## src/rtl/seg_display_mux.sv

```systemverilog
// Time-multiplexed hex display driver for common-anode 7-segment digits.
// Scans digits from the leftmost (NUM_DIGITS-1) down to 0, one DIGIT_CYCLES slot each.
// The display value is double-buffered: load writes a shadow copy, and the shadow is
// promoted to the active copy only on the frame boundary, so a frame never tears.
// Segment and anode outputs are registered together, so they switch on the same edge.

module seg_display_mux #(
    parameter int unsigned NUM_DIGITS   = 4,
    parameter int unsigned DIGIT_CYCLES = 2500
) (
    input  logic                      clk,
    input  logic                      rst_n,
    input  logic [4*NUM_DIGITS-1:0]   data_in,
    input  logic [NUM_DIGITS-1:0]     dp_in,
    input  logic                      load,
    input  logic                      blank_lz,
    input  logic [3:0]                brightness,
    output logic [7:0]                seg,
    output logic [NUM_DIGITS-1:0]     an,
    output logic                      frame_done
);

    // ------------------------------------------------------------------
    // Derived constants
    // ------------------------------------------------------------------
    localparam int unsigned TickW      = $clog2(DIGIT_CYCLES);
    localparam int unsigned DigW       = $clog2(NUM_DIGITS);
    localparam int unsigned ThrW       = TickW + 1;
    // One brightness step is 1/16 of a digit slot.
    localparam int unsigned StepCycles = DIGIT_CYCLES / 16;

    localparam logic [TickW-1:0] TickLast = TickW'(DIGIT_CYCLES - 1);
    localparam logic [DigW-1:0]  DigLast  = DigW'(NUM_DIGITS - 1);

    // ------------------------------------------------------------------
    // State
    // ------------------------------------------------------------------
    logic [TickW-1:0]          tick_q, tick_d;
    logic [DigW-1:0]           k_q, k_d;

    logic [4*NUM_DIGITS-1:0]   shadow_data_q, shadow_data_d;
    logic [NUM_DIGITS-1:0]     shadow_dp_q, shadow_dp_d;
    logic [4*NUM_DIGITS-1:0]   active_data_q, active_data_d;
    logic [NUM_DIGITS-1:0]     active_dp_q, active_dp_d;

    logic [7:0]                seg_q, seg_d;
    logic [NUM_DIGITS-1:0]     an_q, an_d;
    logic                      frame_done_q, frame_done_d;

    // Scan control
    logic                      tick_last;
    logic                      digit_last;
    logic                      frame_end;

    // Per-slot decode helpers
    logic [NUM_DIGITS-1:0]     zero_run;
    logic [NUM_DIGITS-1:0]     blank_mask;
    logic [3:0]                cur_nib;
    logic                      cur_dp;
    logic                      cur_blank;
    logic [ThrW-1:0]           pwm_thresh;
    logic                      pwm_on;

    // ------------------------------------------------------------------
    // Hex to abcdefg, active-low (0 = segment lit)
    // ------------------------------------------------------------------
    function automatic logic [6:0] hex_to_seg(input logic [3:0] v);
        logic [6:0] s;
        unique case (v)
            4'h0: s = 7'b0000001;
            4'h1: s = 7'b1001111;
            4'h2: s = 7'b0010010;
            4'h3: s = 7'b0000110;
            4'h4: s = 7'b1001100;
            4'h5: s = 7'b0100100;
            4'h6: s = 7'b0100000;
            4'h7: s = 7'b0001111;
            4'h8: s = 7'b0000000;
            4'h9: s = 7'b0000100;
            4'hA: s = 7'b0001000;
            4'hB: s = 7'b1100000;
            4'hC: s = 7'b0110001;
            4'hD: s = 7'b1000010;
            4'hE: s = 7'b0110000;
            4'hF: s = 7'b0111000;
        endcase
        return s;
    endfunction

    // ------------------------------------------------------------------
    // Scan counters: tick within a slot, k steps down, frame ends after digit 0
    // ------------------------------------------------------------------
    always_comb begin
        tick_last  = (tick_q == TickLast);
        digit_last = (k_q == '0);
        frame_end  = tick_last && digit_last;

        tick_d = tick_q + 1'b1;
        k_d    = k_q;
        if (tick_last) begin
            tick_d = '0;
            k_d    = digit_last ? DigLast : (k_q - 1'b1);
        end
    end

    // Next-state for the double buffer and the reload pulse
    always_comb begin
        shadow_data_d = shadow_data_q;
        shadow_dp_d   = shadow_dp_q;
        active_data_d = active_data_q;
        active_dp_d   = active_dp_q;

        if (load) begin
            shadow_data_d = data_in;
            shadow_dp_d   = dp_in;
        end
        // Promotion reads the pre-edge shadow, so a load on the boundary edge
        // is deferred to the following frame.
        if (frame_end) begin
            active_data_d = shadow_data_q;
            active_dp_d   = shadow_dp_q;
        end

        frame_done_d = frame_end;
    end

    // Leading-zero detection: zero_run[j] means digit j and every digit above it are 0
    always_comb begin
        zero_run = '0;
        zero_run[NUM_DIGITS-1] = (active_data_q[4*NUM_DIGITS-1 -: 4] == 4'h0);
        for (int j = int'(NUM_DIGITS) - 2; j >= 0; j--) begin
            zero_run[j] = zero_run[j+1] && (active_data_q[4*j +: 4] == 4'h0);
        end

        blank_mask    = blank_lz ? zero_run : '0;
        // The units digit always shows, so an all-zero value reads as "0".
        blank_mask[0] = 1'b0;
    end

    // Select the nibble, decimal point and blanking flag for the digit being scanned
    always_comb begin
        cur_nib   = 4'h0;
        cur_dp    = 1'b0;
        cur_blank = 1'b0;
        for (int j = 0; j < int'(NUM_DIGITS); j++) begin
            if (k_q == DigW'(j)) begin
                cur_nib   = active_data_q[4*j +: 4];
                cur_dp    = active_dp_q[j];
                cur_blank = blank_mask[j];
            end
        end
    end

    // PWM gate: anode enabled for the first (brightness+1)/16 of the slot
    always_comb begin
        pwm_thresh = ThrW'((32'(brightness) + 32'd1) * StepCycles);
        pwm_on     = ({1'b0, tick_q} < pwm_thresh);
    end

    // Output next-state: segment pattern and one-hot-low anode for the current slot
    always_comb begin
        seg_d[7:1] = cur_blank ? 7'b1111111 : hex_to_seg(cur_nib);
        seg_d[0]   = ~cur_dp;

        an_d = '1;
        for (int j = 0; j < int'(NUM_DIGITS); j++) begin
            if (pwm_on && (k_q == DigW'(j))) begin
                an_d[j] = 1'b0;
            end
        end
    end

    // ------------------------------------------------------------------
    // Registers
    // ------------------------------------------------------------------

    // Scan position; reset restarts at the leftmost digit
    always_ff @(posedge clk or negedge rst_n) begin
        if (!rst_n) begin
            tick_q <= '0;
            k_q    <= DigLast;
        end else begin
            tick_q <= tick_d;
            k_q    <= k_d;
        end
    end

    // Shadow and active display buffers
    always_ff @(posedge clk or negedge rst_n) begin
        if (!rst_n) begin
            shadow_data_q <= '0;
            shadow_dp_q   <= '0;
            active_data_q <= '0;
            active_dp_q   <= '0;
        end else begin
            shadow_data_q <= shadow_data_d;
            shadow_dp_q   <= shadow_dp_d;
            active_data_q <= active_data_d;
            active_dp_q   <= active_dp_d;
        end
    end

    // Registered pin drivers; reset forces the display dark immediately
    always_ff @(posedge clk or negedge rst_n) begin
        if (!rst_n) begin
            seg_q        <= 8'hFF;
            an_q         <= '1;
            frame_done_q <= 1'b0;
        end else begin
            seg_q        <= seg_d;
            an_q         <= an_d;
            frame_done_q <= frame_done_d;
        end
    end

    assign seg        = seg_q;
    assign an         = an_q;
    assign frame_done = frame_done_q;

endmodule

```

## config.mk

```make
export PLATFORM = asap7
export DESIGN_NAME = seg_display_mux
export DESIGN_NICKNAME = d
export VERILOG_FILES = /design/src/rtl/seg_display_mux.sv
export SDC_FILE = /design/constraint.sdc
export NUM_CORES = 1
export LEC_CHECK = 0
export ABC_AREA = 1
export BUFFER_PORTS_ARGS = -buffer_cell BUFx2_ASAP7_75t_R
export CORE_UTILIZATION = 64
export CORNER = WC
export CTS_CLUSTER_DIAMETER = 30
export DETAILED_ROUTE_END_ITERATION = 8
export PLACE_DENSITY = 0.87
export SYNTH_ARGS = -nofsm -noshare
export SYNTH_HDL_FRONTEND = slang
export SYNTH_SLANG_ARGS = --single-unit
```

## constraint.sdc

```tcl
# times in ps, capacitances in fF
create_clock -name clk -period 740 [get_ports clk]
set_input_delay 37 -clock clk [delete_from_list [all_inputs] [get_ports clk]]
set_output_delay 37 -clock clk [all_outputs]
set_load 5 [all_outputs]
```

== Yosys cells after proc, flatten, opt, wreduce, memory -nomap -nowiden ==
Memory sizes are Yosys's and may differ from the RTL's.
Cells that the tools add are included.
Word-level totals
  output and inout port bits: 13
  bits in latches: 0
  memories: 1
  RAM bits: 0
  bits in registers: 67
  word-level logic and storage cells: 52
  memory bits (read-only): 112
Memory list
  (no name shown): words 16, width 7, rd ports 1, clocked after Yosys merged registers in 0, write ports 0, RTL line 69  | unique case (v)
Operators by class
  equality and inequality tests: 4
  add/subtract/negate cells: 3
  bitwise logic cells: 1
  shifts and indexed selects: 0
  reduce and logical (&&, ||, !) cells: 13
  divide/modulo/power cells: 0
  order comparisons: 1
  multipliers: 1
  multiplexer cells: 19
Operators with widths (number)
  4-bit 2-to-1 mux: 5
  4-bit zero test: 4
  12-bit by 13-bit less-than comparator with 1-bit output: 1
  12-bit by 1-bit adder with 12-bit output (second input constant): 1
  12-bit equality test (second input constant): 1
  12-bit 2-to-1 mux: 1
  5-bit by 6-bit multiplier with 11-bit output (second input constant): 1
  1-bit 2-to-1 mux: 11
  1-bit logical AND: 8
  7-bit 2-to-1 mux: 1
  4-bit by 1-bit adder with 5-bit output (second input constant): 1
  2-bit equality test (second input constant): 2
  2-bit by 1-bit equality test with 1-bit output (second input constant): 1
  2-bit zero test: 1
  2-bit 2-to-1 mux: 1
  2-bit by 1-bit subtractor with 2-bit output (second input constant): 1
  1-bit inverter: 1

== Depth between registers and ports, before layout ==
Gate-level depths: netlist of the first run.
  depth after elaboration: 9
  gate-level depth with buffers: 10
  mapped depth without buffers: 9

== Least setup slack after synthesis of the first run ==
Ideal clock, no wire load.
  kind: register -> register
  start: reg k_q[1]
  end: reg seg_q[7] (netlist: seg[7])
  setup slack: 285.1 ps
  stages on the path, launching flop included: 9
  arrival time: 418.7 ps
  cell sequence: DFFASRHQNx1 INVx3 NOR2x1 AO21x1 OAI22x1 INVx1 AOI21x1 AOI21x1 NAND2x2
Between the ends
  longest elaborated chain between the ends: 7
  elaborated cells between the ends (all ways): 13
  those cells by class: eq/ne: 3; mux: 8; reduce/logical: 1; memory: 1
RTL lines
  from (decl): RTL line 39  | logic [DigW-1:0] k_q, k_d;
  from (signal assigned): RTL line 181  | k_q <= DigLast;
  from (signal assigned): RTL line 184  | k_q <= k_d;
  2-bit zero test: RTL line 146  | if (k_q == DigW'(j)) begin
  4-bit 2-to-1 mux (4 in series): RTL line 146
  memory read 16 x 7 bit
  7-bit 2-to-1 mux *: RTL line 162  | seg_d[7:1] = cur_blank ? 7'b1111111 : hex_to_seg(cur_nib);
  named net seg_d[7]: RTL line 46  | logic [7:0] seg_q, seg_d;
  to (signal assigned): RTL line 210  | seg_q <= seg_d;
  to (decl): RTL line 46
The timed path passes the listed nets; every way through them passes the cells marked *.
A chain may end at the register's enable or synchronous reset.

== Worst setup path in the final report of the first run ==
  start: reg tick_q[6]
  end: reg active_data_q[2]
Between the ends
  longest elaborated chain between the ends: 2
RTL lines
  from (decl): RTL line 38  | logic [TickW-1:0] tick_q, tick_d;
  from (signal assigned): RTL line 183  | tick_q <= tick_d;
  12-bit equality test: RTL line 94  | tick_last = (tick_q == TickLast);
  1-bit logical AND: RTL line 96  | frame_end = tick_last && digit_last;
  to (signal assigned): RTL line 198  | active_data_q <= active_data_d;
  to (decl): RTL line 43  | logic [4*NUM_DIGITS-1:0] active_data_q, active_data_d;
No other way between the ends.

==> results of run 1 <==
cell families (layout without fill, tap and decap cells):
kind of cell	after synthesis	count (layout)	synth area share (%)
adder cells (fa/ha/maj)	2	2	0.4634
XOR/XNOR	9	9	2.549
other	1	67	0.07724
flip-flops	67	67	44.85
AND/OR/NAND/NOR	129	129	22.97
buffers and inverters	81	164	8.187
AO/OA/AOI/OAI	113	113	20.91
cell type report:
class | count | share of cell area (%)
tap | 68 | 2.941
sequential | 67 | 37.66
tie | 67 | 4.346
clock buffer | 11 | 1.535
timing repair buffer | 84 | 9.124
clock inverter | 5 | 0.6270
inverter | 64 | 4.389
multi-input combinational | 253 | 39.37
power by group through the flow:
stage	logic (W)	registers, W	clock network (W)
floorplan	0.0000134	0.0000607	0
global placement	0.0000172	0.0000608	0
detailed placement	0.0000174	0.0000609	0
CTS	0.0000203	0.0000591	0.0000512
global route	0.0000220	0.0000593	0.0000540
finish	0.0000207	0.0000591	0.0000515
worst min-delay path: stages:
cell	delay (ps)
BUFx2_ASAP7_75t_R	23
BUFx2_ASAP7_75t_R	26
BUFx2_ASAP7_75t_R	26
AO21x1_ASAP7_75t_R	28
sequential cells by signal, indices dropped and copies added (netlist names), 2 cells and up:
name,count
tick_q,12
active_dp_q,4
seg,8
shadow_dp_q,4
shadow_data_q,16
an,4
active_data_q,16
k_q,2
metal layers:
layer,up-vias,track usage (%),share of wire [%]
M1,1518,-,-
M2,2087,20.26,35
M3,204,19.71,53
M4,23,2.916,9.0
M5,0,2.363,2.2
M6,0,0,0
M7,-,0,0
through the flow:
stage / setup slack [ps] / hold slack, ps / area (µm²)
final: 220.7 / 8.983 / 67.43
after global routing: 200.7 / 1.325 / 67.43
after CTS: 228.8 / 5.202 / 67.36
after detailed placement: 241.3 / 67.25 / 62.84
after global placement: 251.4 / 66.81 / 62.84
after floorplan: 285.1 / -5.842 / 59.52
Yosys cell counts, types with 2 or more instances:
master                    n
NAND2x1_ASAP7_75t_R      26
XOR2x2_ASAP7_75t_R        8
NAND2x2_ASAP7_75t_R       2
NAND3x1_ASAP7_75t_R      14
OAI21x1_ASAP7_75t_R      24
OAI22x1_ASAP7_75t_R       2
AO22x1_ASAP7_75t_R        4
BUFx2_ASAP7_75t_R         9
INVx3_ASAP7_75t_R         2
INVx2_ASAP7_75t_R         7
DFFASRHQNx1_ASAP7_75t_R  67
MAJx2_ASAP7_75t_R         2
AOI21x1_ASAP7_75t_R      17
INVx1_ASAP7_75t_R        55
AND5x1_ASAP7_75t_R        2
OA21x2_ASAP7_75t_R        8
AND3x1_ASAP7_75t_R        8
NOR2x2_ASAP7_75t_R        3
AOI22x1_ASAP7_75t_R       4
AO21x1_ASAP7_75t_R       52
AND4x1_ASAP7_75t_R        5
NOR2x1_ASAP7_75t_R       58
BUFx3_ASAP7_75t_R         4
AND2x2_ASAP7_75t_R        6
BUFx6f_ASAP7_75t_R        2
NOR3x1_ASAP7_75t_R        3
path summary, 6_finish.rpt:
kind / end / slack [ps] / cells after the start
max: active_data_q[2]$_DFFE_PN0P_ / 221 / 7
min: shadow_data_q[3]$_DFFE_PN0P_ / 9 / 4
max reg2reg: active_data_q[2]$_DFFE_PN0P_ / 221 / 7
min reg2reg: active_data_q[12]$_DFFE_PN0P_ / 78 / 1
max in group asynchronous: seg[0]$_DFF_PN1_ / 589 / 4
min in group asynchronous: active_data_q[14]$_DFFE_PN0P_ / 22 / 4
==> impl_table.tex, run 1 <==
\begin{tabular}{lr}
\hline
Metric & Value \\
\hline
\multicolumn{2}{l}{\textbf{Yosys}} \\
Async set-or-reset flop fraction in the synthesized netlist & 100.0\% \\
Synth unique cells & 34 \\
Synth top area cells & DFFASRHQNx1\_ASAP7\_75t\_R 45\%, NOR2x1\_ASAP7\_75t\_R 9.0\%, AO21x1\_ASAP7\_75t\_R 8.0\% \\
Number of synthesized register bits & 67 \\
Synthesized area & 56.63 µm² \\
Yosys warns & 1 \\
Most area-hungry cell type in the Yosys netlist & DFFASRHQNx1\_ASAP7\_75t\_R \\
Sequential fraction of the synthesis area & 44.85\% \\
Post-Synthesis Mean Instance Area & 0.1409 µm² \\
Synth Flop Type & DFFASRHQNx1\_ASAP7\_75t\_R \\
Gate count after technology mapping & 402 \\
Portion of synthesized cell area occupied by the leading cell type & 44.85\% \\
\multicolumn{2}{l}{\textbf{Die}} \\
Number of ports placed on the die boundary & 41 \\
Starting density of the core & 66.03\% \\
Width of the die & 11.41 µm \\
Total Die Area & 130.1 µm² \\
Area of the core & 85.76 µm² \\
Die H & 11.41 µm \\
Rows & 34 \\
\multicolumn{2}{l}{\textbf{Power and ir drop}} \\
Clock share of power & 39.2\% \\
Internal power of the cells & 0.00008574 W \\
Net Sw Power & 0.00004493 W \\
Part of the power in combinational logic & 15.8\% \\
Proportion of total power due to net switching & 34.20\% \\
Post-layout power & 0.0001314 W \\
Sequential share of power & 45.0\% \\
Maximum resistive drop on vdd & 800.8 µV \\
Ratio of total power to cell area & 1948 nW/µm² \\
Static Leakage & 686.5 nW \\
\multicolumn{2}{l}{\textbf{Finish}} \\
ANT cells & 0 \\
Final Core Density & 78.63\% \\
Top library cells by usage in the layout, fill and taps aside & 91 x BUFx2\_ASAP7\_75t\_R, 67 x DFFASRHQNx1\_ASAP7\_75t\_R, 67 x TIEHIx1\_ASAP7\_75t\_R \\
FF+latch area & 25.40 µm² \\
Share of final-layout standard cells stronger than drive strength 1 & 25.41\% \\
Area of the multi-input gates & 26.55 µm² \\
Most common library cell in the layout ignoring fill and taps & BUFx2\_ASAP7\_75t\_R \\
P\&R area growth vs syn & 19.08\% \\
Fill cell total of the finished layout & 393 \\
Final nets & 574 \\
Final instance count without filler cells & 619 \\
\multicolumn{2}{l}{\textbf{Placement}} \\
DP Wirelength & 671.1 µm \\
Number of buffers added on ports & 40 \\
DP Cell Count & 560 \\
RePlAce Congestion & 0.5383 \\
\multicolumn{2}{l}{\textbf{Job}} \\
Number of violations of the max-capacitance limit & 0 \\
\multicolumn{2}{l}{\textbf{Timing}} \\
Worst slew pin tran & 261.6 ps \\
Final hold viol count & 0 \\
Max Freq & 1.926 GHz \\
Worst clock skew & 10.49 ps \\
Unrepaired setup endpoints after global routing & no \\
Setup total negative slack & 0 ps \\
Final max-slew violation count & 0 \\
Final setup viols & 0 \\
Final worst-path cycle share & 70.17\% \\
Slew Limit Headroom & 18.24\% \\
Minimum clock period & 519.3 ps \\
\multicolumn{2}{l}{\textbf{Route}} \\
Antenna Violating Nets Remaining & 0 \\
WL M4 & 85 µm \\
Count of TritonRoute iterations in the first routing pass & 4 \\
Initial drt markers & 63 \\
Vias & 3832 \\
Total wirelength of the detailed-routed design & 940 µm \\
Via-per-instance ratio & 6.191 \\
Average routed wire per standard cell & 1.519 µm \\
Routed length on M2 & 332 µm \\
Total M3 wirelength after detailed routing & 499 µm \\
Drc violations & 0 \\
\multicolumn{2}{l}{\textbf{Worst setup path}} \\
Crit Path Max Fanout & 35 \\
Crit. End Element & register \\
Slowest stage delay, CP & 129 ps \\
Arrival time worst endpoint & 610 ps \\
Critical Path Source & tick\_q[6]\$\_DFF\_PN0\_ \\
Type of the setup path with the least slack & register to register \\
Worst path buffer plus inverter count & 1 \\
Top delay family on crit path & simple AND/OR/NAND/NOR gates \\
Worst R2R Start & tick\_q[6]\$\_DFF\_PN0\_ \\
CP max stage cell & DFFASRHQNx1\_ASAP7\_75t\_R \\
CP cell instances & NOR2x2, AND2x2, NAND3x1, INVx2, NAND2x2, NOR2x1, AO21x1 \\
Required time worst endpoint & 831 ps \\
Type of origin of the critical path & register \\
\multicolumn{2}{l}{\textbf{Clock network}} \\
Post-CTS Resized & 0 \\
Clock sinks & 67 \\
Number of buffers inserted by hold repair at cts & 42 \\
Post-CTS Repair Setup Buffers & 0 \\
Buffer cell driving the clock tree root & BUFx2\_ASAP7\_75t\_R \\
Number of buffers created by CTS & 9 \\
Worst-path clk slew & 59 ps \\
Clock latency of the later-clocked register in the worst-skew pair & 98 ps \\
H-tree depth & 3 \\
Bufs on Longest Clock Path & 2 \\
Clock tree from TritonCTS & built \\
\multicolumn{2}{l}{\textbf{Run status}} \\
Run status & complete, no violations \\
\multicolumn{2}{l}{\textbf{Global route}} \\
GRT Overall Usage & 9.274\% \\
First-pass GRT wire length & 1.641 mm \\
Congestion Overflow GR & 0 \\
Largest net degree at the start of global routing & 41 \\
Via count of the first global-routing pass & 3748 \\
\multicolumn{2}{l}{\textbf{Worst hold path}} \\
Startpoint of the tightest hold check path & data\_in[3] \\
HP Class & input port to register \\
\hline
\end{tabular}
(Power assumes the default switching activity.)
==> inputs of run 2 (changes only) <==
- CORE_UTILIZATION: 64 -> 60
- PLACE_DENSITY: 0.87 -> 0.82
- clock period: 740 -> 530 ps (I/O delays scaled with it)
==> run 2 against run 1 <==
  * Sequential power is 39% higher
  * Non-clock buffer count is 20 higher
  * Flip-flop and latch count stayed put
  * Count of clock-buffer cells in the layout is 2 lower
  * Utilization is 3.4 points lower
  * Design area is 1.9% higher
  * Worst hold slack worse by 3.1 ps
  * Cell count is 3.4% higher
  * Sequential share of layout area is 0.69 points lower
  * Largest power group unchanged
==> impl_table.tex, run 2 (synthesis results as in run 1) <==
\begin{tabular}{lr}
\hline
Metric & Value \\
\hline
\multicolumn{2}{l}{\textbf{Run status}} \\
Run status & complete, no violations (unchanged) \\
\multicolumn{2}{l}{\textbf{Worst hold path}} \\
Startpoint of the tightest hold check path & data\_in[8] (was data\_in[3]) \\
Worst hold path depth & 4 (unchanged) \\
Hold worst-path end & shadow\_data\_q[8]\$\_DFFE\_PN0P\_ (was shadow\_data\_q[3]\$\_DFFE\_PN0P\_) \\
HP Class & input port to register (unchanged) \\
\multicolumn{2}{l}{\textbf{Route}} \\
Average routed wire per standard cell & 1.498 µm (was 1.519 µm) \\
Total wirelength of the detailed-routed design & 959 µm (was 940 µm) \\
Drc violations & 0 (unchanged) \\
Antenna Violating Nets Remaining & 0 (unchanged) \\
Via-per-instance ratio & 6.070 (was 6.191) \\
Vias & 3885 (was 3832) \\
Count of TritonRoute iterations in the first routing pass & 4 (unchanged) \\
Initial drt markers & 79 (was 63) \\
\multicolumn{2}{l}{\textbf{Finish}} \\
P\&R area growth vs syn & 21.29\% (was 19.08\%) \\
Share of final-layout standard cells stronger than drive strength 1 & 27.89\% (was 25.41\%) \\
Final nets & 594 (was 574) \\
Fill cell total of the finished layout & 461 (was 393) \\
Cell area after layout & 68.69 µm² (was 67.43 µm²) \\
Top library cells by usage in the layout, fill and taps aside & 111 x BUFx2\_ASAP7\_75t\_R, 67 x DFFASRHQNx1\_ASAP7\_75t\_R, 67 x TIEHIx1\_ASAP7\_75t\_R (was 91 x BUFx2\_ASAP7\_75t\_R, 67 x DFFASRHQNx1\_ASAP7\_75t\_R, 67 x TIEHIx1\_ASAP7\_75t\_R) \\
Regs by FF count & active\_data\_q: 16 flops, shadow\_data\_q: 16 flops, tick\_q: 12 flops (unchanged) \\
Most common library cell in the layout ignoring fill and taps & BUFx2\_ASAP7\_75t\_R (unchanged) \\
ANT cells & 0 (unchanged) \\
\multicolumn{2}{l}{\textbf{Worst setup path}} \\
Slowest stage delay, CP & 147 ps (was 129 ps) \\
End of the worst register-to-register path & seg[7]\$\_DFF\_PN1\_ (was active\_data\_q[2]\$\_DFFE\_PN0P\_) \\
Number of stages on the worst setup path & 8 (was 7) \\
Worst path buffer plus inverter count & 2 (was 1) \\
Type of origin of the critical path & register (unchanged) \\
Worst R2R Start & k\_q[1]\$\_DFFE\_PN1P\_ (was tick\_q[6]\$\_DFF\_PN0\_) \\
Crit Path Max Fanout & 9 (was 35) \\
Crit. End Element & register (unchanged) \\
Top delay family on crit path & compound AO/OA/AOI/OAI gates (was simple AND/OR/NAND/NOR gates) \\
CP cell instances & INVx3, NOR2x1, AO21x1, OAI22x1, INVx1, AOI21x1, AOI21x1, NAND2x2 (was NOR2x2, AND2x2, NAND3x1, INVx2, NAND2x2, NOR2x1, AO21x1) \\
R2R cell count & 8 (was 7) \\
Arrival time worst endpoint & 575 ps (was 610 ps) \\
Most repeated library cell on the critical path & AOI21x1\_ASAP7\_75t\_R \\
Type of the setup path with the least slack & register to register (unchanged) \\
CP max stage cell & DFFASRHQNx1\_ASAP7\_75t\_R (unchanged) \\
Required time worst endpoint & 598 ps (was 831 ps) \\
Internal reg-to-reg setup slack & 24 ps (was 221 ps) \\
\multicolumn{2}{l}{\textbf{Timing}} \\
Worst clock skew & 11.18 ps (was 10.49 ps) \\
Setup total negative slack & 0 ps (unchanged) \\
Final setup viols & 0 (unchanged) \\
Final max-slew violation count & 0 (unchanged) \\
Tightest hold margin & 5.894 ps (was 8.983 ps) \\
Worst slew pin tran & 259.6 ps (was 261.6 ps) \\
Crit path setup slack, layout & 23.61 ps (was 220.7 ps) \\
Max Freq & 1.975 GHz (was 1.926 GHz) \\
Final hold viol count & 0 (unchanged) \\
Slew Limit Headroom & 18.86\% (was 18.24\%) \\
Final worst-path cycle share & 95.55\% (was 70.17\%) \\
Minimum clock period & 506.4 ps (was 519.3 ps) \\
Unrepaired setup endpoints after global routing & no (unchanged) \\
\multicolumn{2}{l}{\textbf{Clock network}} \\
Number of buffers inserted by hold repair at cts & 54 (was 42) \\
Clock sinks & 67 (unchanged) \\
H-tree depth & 3 (unchanged) \\
Number of buffers created by CTS & 9 (unchanged) \\
Bufs on Longest Clock Path & 2 (unchanged) \\
Worst-path clk slew & 54 ps (was 59 ps) \\
Post-CTS Repair Setup Buffers & 0 (unchanged) \\
Clock latency of the later-clocked register in the worst-skew pair & 97 ps (was 98 ps) \\
Buffer cell driving the clock tree root & BUFx2\_ASAP7\_75t\_R (unchanged) \\
Post-CTS Resized & 0 (unchanged) \\
Clock tree from TritonCTS & built (unchanged) \\
\multicolumn{2}{l}{\textbf{Global route}} \\
First-pass GRT wire length & 1.639 mm (was 1.641 mm) \\
M4 track utilization from global routing & 2.998\% (was 2.916\%) \\
GRT Overall Usage & 9.048\% (was 9.274\%) \\
Congestion Overflow GR & 0 (unchanged) \\
Largest net degree at the start of global routing & 41 (unchanged) \\
Via count of the first global-routing pass & 3717 (was 3748) \\
Most congested layer reported by global routing & M3 (was M2) \\
Global routing M2 resource utilization & 19.13\% (was 20.26\%) \\
GRT M3 Usage & 19.73\% (was 19.71\%) \\
\multicolumn{2}{l}{\textbf{Die}} \\
Area of the core & 91.34 µm² (was 85.76 µm²) \\
Starting density of the core & 62.00\% (was 66.03\%) \\
Number of ports placed on the die boundary & 41 (unchanged) \\
Width of the die & 11.71 µm (was 11.41 µm) \\
Total Die Area & 137.2 µm² (was 130.1 µm²) \\
Rows & 35 (was 34) \\
Die H & 11.71 µm (was 11.41 µm) \\
\multicolumn{2}{l}{\textbf{Placement}} \\
RePlAce Congestion & 0.5291 (was 0.5383) \\
Placement Cell Area & 63.44 µm² (was 62.84 µm²) \\
Number of buffers added on ports & 40 (unchanged) \\
Setup Slack @ Placement & 37.59 ps (was 241.3 ps) \\
DP Wirelength & 684.6 µm (was 671.1 µm) \\
\multicolumn{2}{l}{\textbf{Power and ir drop}} \\
Maximum resistive drop on vdd & 1257 µV (was 800.8 µV) \\
Static Leakage & 707.1 nW (was 686.5 nW) \\
Post-layout power & 0.0001749 W (was 0.0001314 W) \\
Ratio of total power to cell area & 2546 nW/µm² (was 1948 nW/µm²) \\
\multicolumn{2}{l}{\textbf{Job}} \\
Number of violations of the max-capacitance limit & 0 (unchanged) \\
\hline
\end{tabular}
run 2: changes by cell type in the layout (fill, tap and decap cells not counted), sizes merged:
| cell | before | now |
|---|---|---|
| INV | 69 | 70 |
| BUF | 95 | 113 |
run 2: through the flow:
| stage | std cells | util [%] |
|---|---|---|
| floorplan | 468 | - |
| global placement | 569 | 69.45 |
| detailed placement | 569 | 69.45 |
| CTS | 638 | 75.04 |
| global route | 640 | 75.20 |
| finish | 640 | 75.20 |
run 2: worst max-delay path by stage:
stage                             from          endpoint  slack (ps)
global placement    k_q[1]$_DFFE_PN1P_  seg[7]$_DFF_PN1_          53
finish              k_q[1]$_DFFE_PN1P_  seg[7]$_DFF_PN1_          24
floorplan           k_q[1]$_DFFE_PN1P_  seg[7]$_DFF_PN1_          75
CTS                 k_q[1]$_DFFE_PN1P_  seg[7]$_DFF_PN1_          31
global route        k_q[1]$_DFFE_PN1P_  seg[7]$_DFF_PN1_          10
detailed placement  k_q[1]$_DFFE_PN1P_  seg[7]$_DFF_PN1_          38
run 2: where the power goes:
group | total, W | switching [W] | internal, W | leakage [nW]
sequential | 0.0000824 | 0.00000287 | 0.0000794 | 142
combinational | 0.0000309 | 0.0000170 | 0.0000134 | 548
clock | 0.0000616 | 0.0000435 | 0.0000181 | 16.6
total | 0.000175 | 0.0000633 | 0.000111 | 707
run 2: cell type report:
cell class	instances	area [µm²]	share of cell area, %
inverter	64	2.960	4.309
multi-input combinational	253	26.55	38.65
clock inverter	6	0.5103	0.7429
timing repair buffer	104	7.640	11.12
tie	67	2.931	4.267
tap	70	2.041	2.972
sequential	67	25.40	36.98
clock buffer	9	0.6561	0.9552
run 2: worst register-to-register path, delay by kind of cell, from the launching register on:
family,cells,stage delay (ps)
AOI/OAI and AO/OA,4,164
buffers and inverters,2,104
DFF,1,147
and+or+nand+nor,2,66
run 2: layer usage:
layer | vias to the layer above | routed length [µm]
M1 | 1557 | -
M2 | 2106 | 335
M3 | 201 | 515
M4 | 21 | 86
M5 | 0 | 21
M6 | 0 | 0
M7 | - | 0
==> inputs of run 3 (changes only) <==
- ABC_AREA: 1 -> 0
- CORE_UTILIZATION: 60 -> 64
- PLACE_DENSITY: 0.82 -> 0.87
- clock period: 530 -> 610 ps (I/O delays scaled with it)
==> run 3 against run 2 <==
  * Utilization rose by 3.8 points
  * Via count rose by 2.9%
  * Wire length rose by 3.0%
  * Global-route usage rose by 1.0 points
  * Largest power group is now the clock network
==> impl_table.tex, run 3 <==
\begin{tabular}{lr}
\hline
Metric & Value \\
\hline
\multicolumn{2}{l}{\textbf{Finish}} \\
Fill cell total of the finished layout & 368 (was 461) \\
Share of final-layout standard cells stronger than drive strength 1 & 37.08\% (was 27.89\%) \\
ANT cells & 0 (unchanged) \\
Final nets & 557 (was 594) \\
Final instance count without filler cells & 602 (was 640) \\
Most common library cell in the layout ignoring fill and taps & BUFx2\_ASAP7\_75t\_R (unchanged) \\
Top library cells by usage in the layout, fill and taps aside & 101 x BUFx2\_ASAP7\_75t\_R, 67 x DFFASRHQNx1\_ASAP7\_75t\_R, 67 x TIEHIx1\_ASAP7\_75t\_R (was 111 x BUFx2\_ASAP7\_75t\_R, 67 x DFFASRHQNx1\_ASAP7\_75t\_R, 67 x TIEHIx1\_ASAP7\_75t\_R) \\
P\&R area growth vs syn & 21.26\% (was 21.29\%) \\
Regs by FF count & active\_data\_q: 16 flops, shadow\_data\_q: 16 flops, tick\_q: 12 flops (unchanged) \\
\multicolumn{2}{l}{\textbf{Yosys}} \\
Gate count after technology mapping & 380 (was 402) \\
Most area-hungry cell type in the Yosys netlist & DFFASRHQNx1\_ASAP7\_75t\_R (unchanged) \\
Number of synthesized register bits & 67 (unchanged) \\
Ranking of synthesized cells by instance count & 67 x DFFASRHQNx1\_ASAP7\_75t\_R, 43 x AO21x1\_ASAP7\_75t\_R, 30 x INVx1\_ASAP7\_75t\_R, 30 x NOR2x1\_ASAP7\_75t\_R, 29 x AND2x2\_ASAP7\_75t\_R (was 67 x DFFASRHQNx1\_ASAP7\_75t\_R, 58 x NOR2x1\_ASAP7\_75t\_R, 55 x INVx1\_ASAP7\_75t\_R) \\
Synth Flop Type & DFFASRHQNx1\_ASAP7\_75t\_R (unchanged) \\
Async set-or-reset flop fraction in the synthesized netlist & 100.0\% (unchanged) \\
Yosys warns & 1 (unchanged) \\
Synthesized area & 55.20 µm² (was 56.63 µm²) \\
Synth unique cells & 34 (unchanged) \\
Synth top area cells & DFFASRHQNx1\_ASAP7\_75t\_R 46\%, AO21x1\_ASAP7\_75t\_R 6.8\%, NOR2x1\_ASAP7\_75t\_R 4.8\% (was DFFASRHQNx1\_ASAP7\_75t\_R 45\%, NOR2x1\_ASAP7\_75t\_R 9.0\%, AO21x1\_ASAP7\_75t\_R 8.0\%) \\
Post-Synthesis Mean Instance Area & 0.1453 µm² (was 0.1409 µm²) \\
Most common cell in the synthesized netlist & DFFASRHQNx1\_ASAP7\_75t\_R (unchanged) \\
Sequential fraction of the synthesis area & 46.01\% (was 44.85\%) \\
Portion of synthesized cell area occupied by the leading cell type & 46.01\% (was 44.85\%) \\
\multicolumn{2}{l}{\textbf{Die}} \\
Number of ports placed on the die boundary & 41 (unchanged) \\
Total Die Area & 127.4 µm² (was 137.2 µm²) \\
Rows & 34 (was 35) \\
Starting density of the core & 65.12\% (was 62.00\%) \\
Die H & 11.29 µm (was 11.71 µm) \\
Width of the die & 11.29 µm (was 11.71 µm) \\
Area of the core & 84.77 µm² (was 91.34 µm²) \\
\multicolumn{2}{l}{\textbf{Worst setup path}} \\
CP max stage cell & DFFASRHQNx1\_ASAP7\_75t\_R (unchanged) \\
Arrival time worst endpoint & 578 ps (was 575 ps) \\
Crit. End Element & register (unchanged) \\
Type of origin of the critical path & register (unchanged) \\
CP cell instances & OR5x1, OR4x1, OR3x1, NOR2x1, NOR3x1, AO21x1 (was INVx3, NOR2x1, AO21x1, OAI22x1, INVx1, AOI21x1, AOI21x1, NAND2x2) \\
Crit Path Max Fanout & 7 (was 9) \\
Required time worst endpoint & 701 ps (was 598 ps) \\
Slowest stage delay, CP & 137 ps (was 147 ps) \\
Type of the setup path with the least slack & register to register (unchanged) \\
\multicolumn{2}{l}{\textbf{Global route}} \\
Via count of the first global-routing pass & 3678 (was 3717) \\
First-pass GRT wire length & 1.649 mm (was 1.639 mm) \\
Congestion Overflow GR & 0 (unchanged) \\
GRT Overall Usage & 10.05\% (was 9.048\%) \\
Largest net degree at the start of global routing & 40 (was 41) \\
\multicolumn{2}{l}{\textbf{Route}} \\
Average routed wire per standard cell & 1.641 µm (was 1.498 µm) \\
Via-per-instance ratio & 6.640 (was 6.070) \\
Routed length on M2 & 334 µm (was 335 µm) \\
Count of TritonRoute iterations in the first routing pass & 3 (was 4) \\
Drc violations & 0 (unchanged) \\
Vias & 3997 (was 3885) \\
Antenna Violating Nets Remaining & 0 (unchanged) \\
Total M3 wirelength after detailed routing & 519 µm (was 515 µm) \\
WL M4 & 114 µm (was 86 µm) \\
Total wirelength of the detailed-routed design & 988 µm (was 959 µm) \\
Initial drt markers & 96 (was 79) \\
Top routing layer in use & M5 (unchanged) \\
\multicolumn{2}{l}{\textbf{Run status}} \\
Run status & complete, no violations (unchanged) \\
\multicolumn{2}{l}{\textbf{Placement}} \\
Setup Slack @ Placement & 138.0 ps (was 37.59 ps) \\
DP Cell Count & 538 (was 569) \\
RePlAce Congestion & 0.5874 (was 0.5291) \\
Number of buffers added on ports & 40 (unchanged) \\
DP Wirelength & 650.4 µm (was 684.6 µm) \\
\multicolumn{2}{l}{\textbf{Timing}} \\
Final max-slew violation count & 0 (unchanged) \\
Tightest hold margin & 6.522 ps (was 5.894 ps) \\
Minimum clock period & 486.6 ps (was 506.4 ps) \\
Slew Limit Headroom & 20.31\% (was 18.86\%) \\
Crit path setup slack, layout & 123.4 ps (was 23.61 ps) \\
Worst clock skew & 10.04 ps (was 11.18 ps) \\
Worst slew pin tran & 255.0 ps (was 259.6 ps) \\
Final hold viol count & 0 (unchanged) \\
Unrepaired setup endpoints after global routing & no (unchanged) \\
Final setup viols & 0 (unchanged) \\
Final worst-path cycle share & 79.77\% (was 95.55\%) \\
Max Freq & 2.055 GHz (was 1.975 GHz) \\
Setup total negative slack & 0 ps (unchanged) \\
\multicolumn{2}{l}{\textbf{Worst hold path}} \\
HP Class & input port to asynchronous set/reset pin (was input port to register) \\
\multicolumn{2}{l}{\textbf{Clock network}} \\
Number of buffers created by CTS & 9 (unchanged) \\
H-tree depth & 3 (unchanged) \\
Clock tree from TritonCTS & built (unchanged) \\
Clock latency of the later-clocked register in the worst-skew pair & 96 ps (was 97 ps) \\
Bufs on Longest Clock Path & 2 (unchanged) \\
Clock sinks & 67 (unchanged) \\
Post-CTS Resized & 0 (unchanged) \\
Worst-path clk slew & 55 ps (was 54 ps) \\
Buffer cell driving the clock tree root & BUFx2\_ASAP7\_75t\_R (unchanged) \\
\multicolumn{2}{l}{\textbf{Power and ir drop}} \\
Maximum resistive drop on vdd & 1042 µV (was 1257 µV) \\
Static Leakage & 729.8 nW (was 707.1 nW) \\
Ratio of total power to cell area & 2516 nW/µm² (was 2546 nW/µm²) \\
\multicolumn{2}{l}{\textbf{Job}} \\
Number of violations of the max-capacitance limit & 0 (unchanged) \\
\hline
\end{tabular}
-- run 3: cell count changes after synthesis, moves of 9 or more --
| cell | change |
|---|---|
| NOR2x1_ASAP7_75t_R | -28 |
| INVx1_ASAP7_75t_R | -25 |
| AND2x2_ASAP7_75t_R | +23 |
| OAI21x1_ASAP7_75t_R | -18 |
| OR3x1_ASAP7_75t_R | +14 |
| NAND3x1_ASAP7_75t_R | -12 |
| OA211x2_ASAP7_75t_R | +11 |
| OA21x2_ASAP7_75t_R | +10 |
| OR2x2_ASAP7_75t_R | +10 |
| AO21x1_ASAP7_75t_R | -9 |
-- run 3: cell type report --
cell class	instances	area (µm²)	share of cell area [%]
Inverter	31	1.371	2.047
Clock inverter	3	0.3062	0.4574
Tap cell	68	1.983	2.962
Sequential cell	67	25.40	37.94
Tie cell	67	2.931	4.378
Timing Repair Buffer	94	6.882	10.28
Clock buffer	13	1.443	2.156
Multi-Input combinational cell	259	26.62	39.77
-- run 3: path summary, 6_finish.rpt --
kind / start / endpoint / slack, ps / cells after the start
worst max-delay path: tick_q[3]$_DFF_PN0_ / tick_q[11]$_DFF_PN0_ / 123 / 6
worst min register to register: shadow_data_q[5]$_DFFE_PN0P_ / active_data_q[5]$_DFFE_PN0P_ / 77 / 1
max in group asynchronous: rst_n / active_data_q[9]$_DFFE_PN0P_ / 437 / 5
min in group clk: data_in[2] / shadow_data_q[2]$_DFFE_PN0P_ / 7 / 4
worst max register to register: tick_q[3]$_DFF_PN0_ / tick_q[11]$_DFF_PN0_ / 123 / 6
worst min-delay path: rst_n / seg[0]$_DFF_PN1_ / 7 / 4
-- run 3: timing repair --
action                                  4_1_cts  5_1_grt
setup buffers                                 0        0
hold buffers                                 44        4
endpoints found under the setup margin        0        0
hold endpoints to repair                     56        4
-- run 3: power by group --
part,leakage [nW],internal (W),switching (W)
clock network,29.8,0.0000346,0.0000373
logic,557,0.0000114,0.0000126
registers,143,0.0000691,0.00000267
-- run 3: cell families (layout without fill, tap and decap cells) --
family	after synthesis	after routing	synth area share (%)
AO/OA/AOI/OAI	108	108	20.95
AND/OR/NAND/NOR	136	136	22.98
buffers and inverters	53	141	5.679
flip-flops	67	67	46.01
adder cells (fa/ha/maj)	1	1	0.2377
other	1	67	0.07924
XOR/XNOR	14	14	4.068
-- run 3: metal layers --
metal | track usage, % | vias to the layer above
M2 | 22.75 | 2166
M7 | 0 | -
M5 | 2.849 | 0
M1 | - | 1530
M3 | 20.84 | 278
M4 | 2.745 | 23
M6 | 0 | 0
-- run 3: worst max-delay path: cells and delay by family, from the launching register on --
| kind | cells | cell delay (ps) |
|---|---|---|
| AOI/OAI and AO/OA | 1 | 36 |
| DFF | 1 | 137 |
| and+or+nand+nor | 5 | 307 |
-- run 3: metrics by stage --
| step | utilization (%) | total power [W] | area (µm²) |
|---|---|---|---|
| 2_1_floorplan | - | 0.00008836 | 58.09 |
| 3_3_place_gp | 72.77 | 0.00009359 | 61.69 |
| 3_5_place_dp | 72.77 | 0.00009396 | 61.69 |
| 4_1_cts | 78.62 | 0.0001678 | 66.65 |
| 5_1_grt | 78.96 | 0.0001738 | 66.94 |
| 6_report | 78.96 | 0.0001684 | 66.94 |
